==> config.mk <==
export PLATFORM = asap7
export DESIGN_NAME = a2d_chnl_seq
export DESIGN_NICKNAME = d
export VERILOG_FILES = /design/src/rtl/a2d_chnl_seq.sv
export SDC_FILE = /design/constraint.sdc
export NUM_CORES = 1
export LEC_CHECK = 0
export ABC_CLOCK_PERIOD_IN_PS = 270
export BUFFER_PORTS_ARGS = -buffer_cell BUFx2_ASAP7_75t_R
export CAP_MARGIN = 20
export CORE_MARGIN = 1.5
export CORE_UTILIZATION = 57
export CORNER = BC
export DETAILED_ROUTE_END_ITERATION = 8
export PLACE_DENSITY = 0.82
export SLEW_MARGIN = 20
export SYNTH_ARGS = -nofsm -noshare
export SYNTH_HDL_FRONTEND = slang
export SYNTH_SLANG_ARGS = --single-unit
==> constraint.sdc <==
# times in ps, capacitances in fF
create_clock -name clk -period 270 [get_ports clk]
set_input_delay 54 -clock clk [delete_from_list [all_inputs] [get_ports clk]]
set_output_delay 54 -clock clk [all_outputs]
set_load 5 [all_outputs]
==> src/rtl/a2d_chnl_seq.sv <==
`default_nettype none
// +----------------------------------------------------------------------------+
// | Module      : a2d_chnl_seq                                                 |
// | Description : Round-robin conversion sequencer for the A2D SPI interface.  |
// |               Sweeps channels 0..NUM_CH-1, keeps one 12-bit result per     |
// |               channel and flags every slot update.                         |
// | Revision    : 1.0  initial release                                         |
// +----------------------------------------------------------------------------+
// | Ports                                                                      |
// |   clk           system clock                                               |
// |   rst_n         asynchronous active-low reset                              |
// |   en_i          level, 1 = sweep continuously                              |
// |   strt_cnv_o    1-clk start pulse to the A2D interface                     |
// |   chnnl_o       channel being converted, stable for the whole conversion   |
// |   cnv_cmplt_i   conversion-complete level from the A2D interface           |
// |   res_i         conversion result, valid while cnv_cmplt_i=1              |
// |   ch_data_o     stored results, channel k at bits [12k+11:12k]             |
// |   smpl_vld_o    1-clk pulse when a slot has been updated                   |
// |   smpl_ch_o     channel just updated, valid with smpl_vld_o                |
// |   sweep_done_o  1-clk pulse after the last channel of a sweep              |
// |   tmo_err_o     sticky conversion-timeout flag, cleared only by reset      |
// +----------------------------------------------------------------------------+
// | Build option                                                               |
// |   A2D_SEQ_AVG_EN  when defined each slot is a 4-tap IIR filter:            |
// |                   new = (3*old + res + 2) >> 2, first sample loads direct. |
// +----------------------------------------------------------------------------+
module a2d_chnl_seq #(
  parameter int NUM_CH      = 8,
  parameter int GAP_CYC     = 1024,
  parameter int TIMEOUT_CYC = 4096
) (
  input  logic                 clk,
  input  logic                 rst_n,
  input  logic                 en_i,
  output logic                 strt_cnv_o,
  output logic [2:0]           chnnl_o,
  input  logic                 cnv_cmplt_i,
  input  logic [11:0]          res_i,
  output logic [NUM_CH*12-1:0] ch_data_o,
  output logic                 smpl_vld_o,
  output logic [2:0]           smpl_ch_o,
  output logic                 sweep_done_o,
  output logic                 tmo_err_o
);

  localparam int         GAP_W   = $clog2(GAP_CYC + 1);
  localparam int         TMO_W   = $clog2(TIMEOUT_CYC + 1);
  localparam logic [2:0] LAST_CH = 3'(NUM_CH - 1);

  typedef enum logic [1:0] {
    IDLE  = 2'd0,
    START = 2'd1,
    CONV  = 2'd2,
    GAP   = 2'd3
  } state_t;

  state_t             state_q, state_d;
  logic [2:0]         chnnl_q, chnnl_d;
  logic               strt_cnv_q, strt_cnv_d;
  logic               first_q, first_d;
  logic [TMO_W-1:0]   tmo_q, tmo_d;
  logic [GAP_W-1:0]   gap_q, gap_d;
  logic [11:0]        slot_q [NUM_CH];
  logic [11:0]        slot_d [NUM_CH];
  logic               smpl_vld_q, smpl_vld_d;
  logic [2:0]         smpl_ch_q, smpl_ch_d;
  logic               sweep_done_q, sweep_done_d;
  logic               tmo_err_q, tmo_err_d;
  logic               conv_end;
`ifdef A2D_SEQ_AVG_EN
  logic [NUM_CH-1:0]  seen_q, seen_d;

  // 3*old + new + 2 peaks at 16382, so 14 bits never overflow.
  function automatic logic [11:0] avg4(input logic [11:0] old_v, input logic [11:0] new_v);
    logic [13:0] sum;
    sum = {2'b00, old_v} + {1'b0, old_v, 1'b0} + {2'b00, new_v} + 14'd2;
    return 12'(sum >> 2);
  endfunction
`endif

  // --------------------------------------------------------------------------
  // Next-state and registered-output logic
  // --------------------------------------------------------------------------
  always_comb begin
    state_d      = state_q;
    chnnl_d      = chnnl_q;
    strt_cnv_d   = 1'b0;
    first_d      = 1'b0;
    tmo_d        = tmo_q;
    gap_d        = gap_q;
    slot_d       = slot_q;
    smpl_vld_d   = 1'b0;
    smpl_ch_d    = smpl_ch_q;
    sweep_done_d = 1'b0;
    tmo_err_d    = tmo_err_q;
    conv_end     = 1'b0;
`ifdef A2D_SEQ_AVG_EN
    seen_d       = seen_q;
`endif

    case (state_q)
      IDLE: begin
        chnnl_d = '0;
        if (en_i) begin
          state_d    = START;
          strt_cnv_d = 1'b1;
        end
      end

      START: begin
        tmo_d   = TMO_W'(TIMEOUT_CYC);
        first_d = 1'b1;
        state_d = CONV;
      end

      CONV: begin
        // On the first CONV clk cnv_cmplt_i may still be the level left over
        // from the previous conversion, so it is ignored there.
        if (!first_q && cnv_cmplt_i) begin
          conv_end   = 1'b1;
          smpl_vld_d = 1'b1;
          smpl_ch_d  = chnnl_q;
          for (int k = 0; k < NUM_CH; k++) begin
            if (chnnl_q == 3'(k)) begin
`ifdef A2D_SEQ_AVG_EN
              slot_d[k] = seen_q[k] ? avg4(slot_q[k], res_i) : res_i;
              seen_d[k] = 1'b1;
`else
              slot_d[k] = res_i;
`endif
            end
          end
        end else if (tmo_q == '0) begin
          // Abandon the channel; its slot keeps the previous value.
          conv_end  = 1'b1;
          tmo_err_d = 1'b1;
        end else begin
          tmo_d = tmo_q - TMO_W'(1);
        end

        if (conv_end) begin
          if (!en_i) begin
            state_d = IDLE;
            chnnl_d = '0;
          end else if (chnnl_q < LAST_CH) begin
            chnnl_d    = chnnl_q + 3'd1;
            state_d    = START;
            strt_cnv_d = 1'b1;
          end else begin
            chnnl_d      = '0;
            sweep_done_d = 1'b1;
            gap_d        = GAP_W'(GAP_CYC);
            state_d      = GAP;
          end
        end
      end

      GAP: begin
        // GAP lasts exactly GAP_CYC clks; en_i is only looked at on the last.
        if (gap_q <= GAP_W'(1)) begin
          gap_d = '0;
          if (en_i) begin
            state_d    = START;
            strt_cnv_d = 1'b1;
          end else begin
            state_d = IDLE;
          end
        end else begin
          gap_d = gap_q - GAP_W'(1);
        end
      end

      default: state_d = IDLE;
    endcase
  end

  // --------------------------------------------------------------------------
  // State and output registers
  // --------------------------------------------------------------------------
  always_ff @(posedge clk or negedge rst_n) begin
    if (!rst_n) begin
      state_q      <= IDLE;
      chnnl_q      <= '0;
      strt_cnv_q   <= 1'b0;
      first_q      <= 1'b0;
      tmo_q        <= '0;
      gap_q        <= '0;
      smpl_vld_q   <= 1'b0;
      smpl_ch_q    <= '0;
      sweep_done_q <= 1'b0;
      tmo_err_q    <= 1'b0;
      for (int k = 0; k < NUM_CH; k++) begin
        slot_q[k] <= '0;
      end
`ifdef A2D_SEQ_AVG_EN
      seen_q       <= '0;
`endif
    end else begin
      state_q      <= state_d;
      chnnl_q      <= chnnl_d;
      strt_cnv_q   <= strt_cnv_d;
      first_q      <= first_d;
      tmo_q        <= tmo_d;
      gap_q        <= gap_d;
      smpl_vld_q   <= smpl_vld_d;
      smpl_ch_q    <= smpl_ch_d;
      sweep_done_q <= sweep_done_d;
      tmo_err_q    <= tmo_err_d;
      for (int k = 0; k < NUM_CH; k++) begin
        slot_q[k] <= slot_d[k];
      end
`ifdef A2D_SEQ_AVG_EN
      seen_q       <= seen_d;
`endif
    end
  end

  generate
    for (genvar k = 0; k < NUM_CH; k++) begin : g_pack
      assign ch_data_o[12*k +: 12] = slot_q[k];
    end
  endgenerate

  assign strt_cnv_o   = strt_cnv_q;
  assign chnnl_o      = chnnl_q;
  assign smpl_vld_o   = smpl_vld_q;
  assign smpl_ch_o    = smpl_ch_q;
  assign sweep_done_o = sweep_done_q;
  assign tmo_err_o    = tmo_err_q;

endmodule
`default_nettype wire

==> results of run 1 <==
==> power breakdown <==
group | leakage, nW | switching [mW] | internal (mW)
sequential | 15.0 | 0.132 | 0.758
combinational | 43.0 | 0.609 | 0.419
clock | 4.66 | 0.332 | 0.444
total | 62.7 | 1.07 | 1.62
==> layout by cell type, fill, tap and decap left out, types with 5 or more instances in the layout <==
master / n
AND2x2: 12
AND3x1: 36
OAI22x1: 5
AOI21x1: 5
INVx1: 123
AND4x1: 11
TIEHIx1: 133
OA21x2: 78
INVx4: 5
AO32x1: 7
DFFASRHQNx1: 133
NAND3x1: 5
OR3x1: 26
AO21x1: 32
OAI21x1: 7
NAND2x1: 66
AO222x2: 9
BUFx10: 16
BUFx3: 13
OA31x2: 5
BUFx2: 121
==> routing by layer <==
metal / GRT usage, % / up-vias
M2: 23.0 / 3844
M7: 0 / -
M1: - / 2483
M5: 2.96 / 0
M3: 20.2 / 577
M6: 0 / 0
M4: 2.15 / 80
==> critical path: stages, from the launching register on <==
cell and delay, ps:
DFFASRHQNx1 57, AND4x1 58, NAND3x1 47, AO21x1 32, AO222x2 32
==> metrics by stage <==
stage	utilization (%)	area, sq um	setup WS (ps)	total power, mW	cells
after global routing	70.5	116	30.5	2.77	995
final	70.5	116	34.2	2.69	995
after floorplan	-	102	79.0	1.80	781
after global placement	67.3	111	48.4	1.90	962
after CTS	70.5	116	36.8	2.69	994
after detailed placement	67.3	111	43.4	1.92	962
==> flip-flops by register name, indices dropped and copies added, names as in the netlist <==
name and cells:
ch_data_o 96, tmo_q 13, gap_q 11, chnnl_o 3
smpl_ch_o 3, state_q 2, first_q 1, smpl_vld_o 1
strt_cnv_o 1, sweep_done_o 1, tmo_err_o 1
==> path summary, 6_finish.rpt <==
| check | start | to | slack (ps) | cells after the start |
|---|---|---|---|---|
| worst max-delay path | tmo_q[0]$_DFFE_PN0P_ | chnnl_o[1]$_DFFE_PN0P_ | 34 | 4 |
| worst min register to register | gap_q[10]$_DFFE_PN0P_ | gap_q[10]$_DFFE_PN0P_ | 39 | 1 |
| worst max register to register | tmo_q[0]$_DFFE_PN0P_ | chnnl_o[1]$_DFFE_PN0P_ | 34 | 4 |
| max in group asynchronous | rst_n | ch_data_o[81]$_DFFE_PN0P_ | 179 | 3 |
| min in group clk | en_i | strt_cnv_o$_DFF_PN0_ | 14 | 2 |
| worst min-delay path | rst_n | ch_data_o[44]$_DFFE_PN0P_ | 10 | 2 |
==> cells by family (layout without fill, tap and decap cells) <==
group	count (synthesis)	count (layout)	synth area share, %
AO/OA/AOI/OAI	165	165	20.2
buffers and inverters	173	293	10.1
flip-flops	133	133	52.4
other	1	133	0.0455
AND/OR/NAND/NOR	177	177	17.2
==> area by class of cell <==
class / instances / area (sq um)
clock buffer: 20 / 4.01
clock inverter: 12 / 1.31
fill: 808 / 48.4
inverter: 125 / 5.51
multi-input combinational: 342 / 36.0
sequential: 133 / 50.4
tap: 94 / 2.74
tie: 133 / 5.82
timing repair buffer: 136 / 10.2
==> run metrics, run 1 <==
status=finished, final reports clean; post-synthesis cell type count=41; GRT Overall Usage=9.91%; Post-DP HPWL=1520 um; CTS resizes=0; setup repair bufs after CTS=0; Bufs on Longest Clock Path=2; Setup crit end kind=flop; Leak=62.7 nW; Initial DRC Count=191; Initial Util=58.5%; top_reg_cell synth=DFFASRHQNx1; I/O Pins=122; HP Class=in -> async; crit path time final=236 ps; largest net degree at the start of global routing=41; Overflow after GRT=0; M3 WL=1060 um; highest metal used=M5; cells after synthesis=649; count of final max-slew check failures=0; VDD IR max=6920 uV; DRT Pass-1 Iters=4; Cell Area, Synth=96.2 sq um; top cells by count, synth=133 x DFFASRHQNx1, 123 x INVx1, 78 x OA21x2; DRC Markers=0; Num CTS Buffers=17; Antenna Cells=0; vias in the first global route=6,371; Seq/Total Area, Yosys=52.4%; fraction of layout instances using a drive strength above 1=32.4%; final setup TNS=0 ps; dominant cell type by area after synthesis=DFFASRHQNx1; Crit Path Class=reg -> reg; Min Hold Slack=10.2 ps; CTS sink cnt=133; worst slew pin tran=102 ps; DRT antenna net count=0; unrepaired setup endpoints after global routing=no; crit path DAT=291 ps; clock latency on the worst-skew pair=62 ps; skew final=4.09 ps; Chip Height=16.0 um; CP max FO=15; hold_buf cts=0; CP required=325 ps; CTS tree=done; top cells by area, synth=DFFASRHQNx1 52%, OA21x2 8.3%, NAND2x1 6.0%; final-report setup violation count=0; IO Port Bufs=121; H-tree levels=4; total number of vias=6,984; final wirelength=2080 um; number of nets in the layout=904; top-area cell type share of the netlist area=52.4%; Layout Area Growth over Synthesis=20.6%; site row count=47; clock-pin transition on the worst setup and hold timing paths=12 ps; syn_area_per_cell=0.148 sq um; via density per instance=7.02; die width=16.0 um; DIE AREA=256 sq um; Period Utilization, post-route=87.3%; first-pass GRT wire length=3320 um; core area=164 sq um; Hold Vio Cnt, Final=0; Synth Warn #=1; crit path launch type=flop; Max Cap Viol=0; relative slew slack=68.0%; WL/cell=2.09 um; Root Buffer=BUFx4; WL M2=710 um; most common cell in the netlist=DFFASRHQNx1; Placer Congestion=0.595; FFs w/ async S/R, synth=100%; M4 wire length=245 um; FF+latch count, synth=133; power density over the cells=23,200 nW/um^2; Max Fclk=4240 MHz
(Power assumes the default switching activity.)
==> run 2, diff against run 1 <==
--- a/config.mk
+++ b/config.mk
@@ -9,10 +9,10 @@
 export BUFFER_PORTS_ARGS = -buffer_cell BUFx2_ASAP7_75t_R
 export CAP_MARGIN = 20
 export CORE_MARGIN = 1.5
-export CORE_UTILIZATION = 57
+export CORE_UTILIZATION = 50
 export CORNER = BC
 export DETAILED_ROUTE_END_ITERATION = 8
-export PLACE_DENSITY = 0.82
+export PLACE_DENSITY = 0.73
 export SLEW_MARGIN = 20
 export SYNTH_ARGS = -nofsm -noshare
 export SYNTH_HDL_FRONTEND = slang
==> run 2 against run 1 <==
  * Non-clock buffer count is 1 higher
  * Clock skew hardly changed
  * Critical path depth stayed put
  * Via count is 1.7% lower
  * Largest cell class unchanged
  * Register-to-register slack hardly changed
  * Worst hold slack worse by 1.3 ps
  * Design area is 0.15% higher
==> run metrics, run 2 (synthesis gave the netlist of run 1 again) <==
Initial Util=51.5% (was 58.5%); Chip Height=16.9 um (was 16.0 um); die width=16.9 um (was 16.0 um); Period Utilization, post-route=86.9% (was 87.3%); Crit Path Class=reg -> reg (unchanged); Root Buffer=BUFx4 (unchanged); Leak=62.9 nW (was 62.7 nW); count of final max-slew check failures=0 (unchanged); CTS sink cnt=133 (unchanged); Buf/Inv on CP=0 (unchanged); clock-pin transition on the worst setup and hold timing paths=12 ps (about the same); via density per instance=6.85 (was 7.02); WL/cell=2.11 um (was 2.09 um); Min Hold Slack=8.95 ps (was 10.2 ps); final-report setup violation count=0 (unchanged); Switching Share=39.0% (was 39.8%); combinational share of power=38.1% (was 38.2%); power density over the cells=23,300 nW/um^2 (was 23,200 nW/um^2); Post-Layout Cell Count=1,002 (was 995); total number of vias=6,867 (was 6,984); crit-path cells=AND4x1, NAND3x1, AO21x1, AO222x2 (unchanged); HP Class=in -> async (unchanged); site row count=50 (was 47); Crit path max-delay family=simple AND/OR/NAND/NOR gates (unchanged); final setup TNS=0 ps (unchanged); Layout Area Growth over Synthesis=20.8% (was 20.6%); relative slew slack=54.3% (was 68.0%); Antenna Cells=0 (unchanged); crit path launch type=flop (unchanged); crit path time final=235 ps (was 236 ps); worst slew pin tran=146 ps (was 102 ps); setup repair bufs after CTS=0 (unchanged); pre-CTS setup slack=43.7 ps (was 43.4 ps); CTS tree=done (unchanged); unrepaired setup endpoints after global routing=no (unchanged); clock latency on the worst-skew pair=62 ps (about the same); DRT antenna net count=0 (unchanged); Internal Pwr Total=1.65 mW (was 1.62 mW); Setup crit end kind=flop (unchanged); DRT Pass-1 Iters=4 (unchanged); Final Cell Area=116 sq um (about the same); Overflow after GRT=0 (unchanged); post-placement cell count=969 (was 962); Max Cap Viol=0 (unchanged); Post-DP HPWL=1510 um (was 1520 um); Initial DRC Count=250 (was 191); final wirelength=2120 um (was 2080 um); sequential share of power=32.7% (was 33.0%); CP max FO=15 (unchanged); first-pass GRT wire length=3300 um (was 3320 um); P_sw=1.06 mW (was 1.07 mW); Placed Area=111 sq um (about the same); fraction of layout instances using a drive strength above 1=32.5% (was 32.4%); Max stage delay on crit path=57 ps (was 58 ps); core area=187 sq um (was 164 sq um); max reg flops=96 (unchanged); H-tree levels=4 (unchanged); I/O Pins=122 (unchanged); vias in the first global route=6,209 (was 6,371); Bufs on Longest Clock Path=2 (unchanged); Num CTS Buffers=17 (unchanged); Max Fclk=4260 MHz (was 4240 MHz); GRT Overall Usage=8.98% (was 9.91%); VDD IR max=6980 uV (was 6920 uV); DIE AREA=285 sq um (was 256 sq um); CP max-delay cell=AND4x1 (unchanged); CP required=325 ps (about the same); Clk pwr share=29.1% (was 28.8%); crit path DAT=290 ps (was 291 ps); Placer Congestion=0.589 (was 0.595); Hold Vio Cnt, Final=0 (unchanged); IO Port Bufs=121 (unchanged); fin worst setup slack=35.4 ps (was 34.2 ps); number of nets in the layout=905 (was 904); DRC Markers=0 (unchanged); status=finished, final reports clean (unchanged); largest net degree at the start of global routing=48 (was 41); most frequent cells in the layout=133 x DFFASRHQNx1, 133 x TIEHIx1, 123 x INVx1 (unchanged); skew final=4.04 ps (was 4.09 ps)
run 2: changes by cell type in the layout (fill, tap and decap cells not counted), sizes merged:
cell     previous run  this run
BUF               156       159
INV               136       135
CKINVDC             1         0
run 2: layout make-up:
type                            instances  area (sq um)
Tie cell                              133          5.82
Clock buffer                           22          4.42
Fill cell                             965          70.4
Clock inverter                         10         0.816
Tap cell                              100          2.92
Multi-Input combinational cell        342          36.0
Inverter                              125          5.51
Timing Repair Buffer                  137          10.3
Sequential cell                       133          50.4
run 2: what timing repair did:
item                                   4_1_cts  5_1_grt
endpoints found under the hold margin        0        2
hold buffers                                 0        1
gates resized for setup                      0        0
run 2: per-layer routing:
layer  routed length [um]  global-route usage [%]  share of wire, %
M2                    773                    21.2                37
M3                   1050                    18.0                50
M4                    228                    2.11                11
M5                     66                    2.55               3.1
M6                      0                       0                 0
M7                      0                       0                 0
run 2: final timing paths:
check,from,endpoint,slack (ps),cells after the start
min,rst_n,ch_data_o[41]$_DFFE_PN0P_,9,2
max reg2reg,tmo_q[0]$_DFFE_PN0P_,chnnl_o[1]$_DFFE_PN0P_,35,4
min reg2reg,gap_q[10]$_DFFE_PN0P_,gap_q[10]$_DFFE_PN0P_,39,1
min in group clk,en_i,strt_cnv_o$_DFF_PN0_,13,2
max in group asynchronous,rst_n,tmo_q[7]$_DFFE_PN0P_,170,3
max,tmo_q[0]$_DFFE_PN0P_,chnnl_o[1]$_DFFE_PN0P_,35,4
run 2: power groups by stage:
stage	combinational (mW)	clock, mW	sequential [mW]
2_1_floorplan	0.942	0	0.860
3_3_place_gp	1.01	0	0.895
3_5_place_dp	1.02	0	0.899
4_1_cts	1.03	0.795	0.887
5_1_grt	1.07	0.819	0.895
6_report	1.03	0.790	0.888
run 2: through the flow:
| stage | util, % | power [mW] |
|---|---|---|
| global route | 62.3 | 2.79 |
| finish | 62.3 | 2.71 |
| detailed placement | 59.4 | 1.92 |
| floorplan | - | 1.80 |
| CTS | 62.2 | 2.71 |
| global placement | 59.4 | 1.90 |
==> run 3, diff against run 2 <==
--- a/config.mk
+++ b/config.mk
@@ -13,6 +13,8 @@
 export CORNER = BC
 export DETAILED_ROUTE_END_ITERATION = 8
 export PLACE_DENSITY = 0.73
+export RECOVER_POWER = 25
+export SKIP_CTS_REPAIR_TIMING = 1
 export SLEW_MARGIN = 20
 export SYNTH_ARGS = -nofsm -noshare
 export SYNTH_HDL_FRONTEND = slang
==> run 3 against run 2 <==
  * Utilization is 0.094 points lower
  * Setup slack worse by 0.82 ps
  * Total power about the same
  * Register-to-register slack barely moved
  * Final cell count is the same
  * Maximum frequency decreased by 0.35%
  * Die area stayed put
  * Wire length down 0.19%
  * Sequential power about the same
  * Non-clock buffer count unchanged
  * Clock power about the same
  * Critical path type unchanged
  * Critical endpoint unchanged
  * Highest routed layer unchanged
==> run metrics, run 3 (synthesis gave the netlist of run 1 again) <==
Overflow after GRT=0 (unchanged); DRT Pass-1 Iters=4 (unchanged); Bufs on Longest Clock Path=2 (unchanged); Chip Height=16.9 um (unchanged); final wirelength=2110 um (was 2120 um); Post-DP HPWL=1510 um (unchanged); crit path time final=235 ps (about the same); Setup crit end kind=flop (unchanged); relative slew slack=42.1% (was 54.3%); unrepaired setup endpoints after global routing=no (unchanged); IO Port Bufs=121 (unchanged); Antenna Cells=0 (unchanged); VDD IR max=6990 uV (was 6980 uV); worst slew pin tran=185 ps (was 146 ps); Reg2Reg Depth=4 (unchanged); largest net degree at the start of global routing=48 (unchanged); Crit Path Class=reg -> reg (unchanged); vias in the first global route=6,209 (unchanged); core area=187 sq um (unchanged); count of final max-slew check failures=0 (unchanged); site row count=50 (unchanged); Placed Area=111 sq um (unchanged); final-report setup violation count=0 (unchanged); power density over the cells=23,400 nW/um^2 (was 23,300 nW/um^2); GRT Overall Usage=8.98% (unchanged); status=finished, final reports clean (unchanged); I/O Pins=122 (unchanged); number of nets in the layout=905 (unchanged); Max Fclk=4250 MHz (was 4260 MHz); Leak=62.6 nW (was 62.9 nW); CTS sink cnt=133 (unchanged); pre-CTS setup slack=43.7 ps (unchanged); Final Cell Area=116 sq um (about the same); Reg area=50.4 sq um (unchanged); die width=16.9 um (unchanged); Initial Util=51.5% (unchanged); H-tree levels=4 (unchanged); Period Utilization, post-route=87.2% (was 86.9%); total power after layout=2.71 mW (about the same); Layout Area Growth over Synthesis=20.6% (was 20.8%); crit path launch type=flop (unchanged); WL/cell=2.11 um (about the same); DIE AREA=285 sq um (unchanged); Max Cap Viol=0 (unchanged); HP Class=in -> reg (was in -> async); Num CTS Buffers=17 (unchanged); Hold Path Stages=2; final setup TNS=0 ps (unchanged); skew final=3.97 ps (was 4.04 ps); DRC Markers=0 (unchanged); multi-input logic area=36.0 sq um (unchanged); Placer Congestion=0.589 (unchanged); via density per instance=6.89 (was 6.85); most frequent cells in the layout=133 x DFFASRHQNx1, 133 x TIEHIx1, 125 x BUFx2 (was 133 x DFFASRHQNx1, 133 x TIEHIx1, 123 x INVx1); clock latency on the worst-skew pair=62 ps (about the same); fraction of layout instances using a drive strength above 1=32.5% (unchanged); max reg flops=96 (unchanged); crit path DAT=291 ps (was 290 ps); Root Buffer=BUFx4 (unchanged); CP required=325 ps (about the same); DRT antenna net count=0 (unchanged); fin worst setup slack=34.6 ps (was 35.4 ps); clock-pin transition on the worst setup and hold timing paths=12 ps (about the same); first-pass GRT wire length=3300 um (unchanged); FILL cells=964 (was 965); CTS tree=done (unchanged); Initial DRC Count=245 (was 250); Hold Vio Cnt, Final=0 (unchanged); total number of vias=6,899 (was 6,867); post-layout util=62.2% (was 62.3%); CP max FO=15 (unchanged)
[run 3: cell types whose count changed in the layout (fill, tap and decap cells not counted)]
cell,before,now
BUFx2,121,125
BUFx3,14,12
BUFx6f,2,0
[run 3: cell type report]
cell class	count	area share [%]
Sequential cell	133	43.5
Multi-Input combinational cell	342	31.0
Timing Repair Buffer	137	8.76
Tie cell	133	5.01
Inverter	125	4.75
Clock buffer	22	3.81
Tap cell	100	2.51
Clock inverter	10	0.704
[run 3: worst max-delay path: stages, from the launching register on]
cell and delay, ps:
DFFASRHQNx1 57, AND4x1 57, NAND3x1 47, AO21x1 32, AO222x2 32
[run 3: report_power, final]
part	switching, mW	internal, mW
Clock	0.313	0.476
Sequential	0.129	0.759
Combinational	0.614	0.418
[run 3: worst paths after layout]
path / from / slack (ps) / to
min in group asynchronous: rst_n / 21 / ch_data_o[41]$_DFFE_PN0P_
max reg2reg: tmo_q[0]$_DFFE_PN0P_ / 35 / chnnl_o[1]$_DFFE_PN0P_
min: en_i / 14 / strt_cnv_o$_DFF_PN0_
max: tmo_q[0]$_DFFE_PN0P_ / 35 / chnnl_o[1]$_DFFE_PN0P_
max in group asynchronous: rst_n / 126 / gap_q[4]$_DFFE_PN0P_
min reg2reg: gap_q[10]$_DFFE_PN0P_ / 39 / gap_q[10]$_DFFE_PN0P_
[run 3: metal layers]
metal  up-vias  wire length [um]  global-route usage, %
M1        2485                 -                      -
M3         472              1060                   18.0
M5           0                65                   2.55
M6           0                 0                      0
M2        3862               767                   21.2
M7           -                 0                      0
M4          80               221                   2.11
[run 3: metrics by stage]
step	hold slack, ps	cells
after floorplan	36.9	781
after global routing	10.4	1002
after global placement	38.2	969
final	13.8	1002
after CTS	7.19	1001
after detailed placement	38.3	969
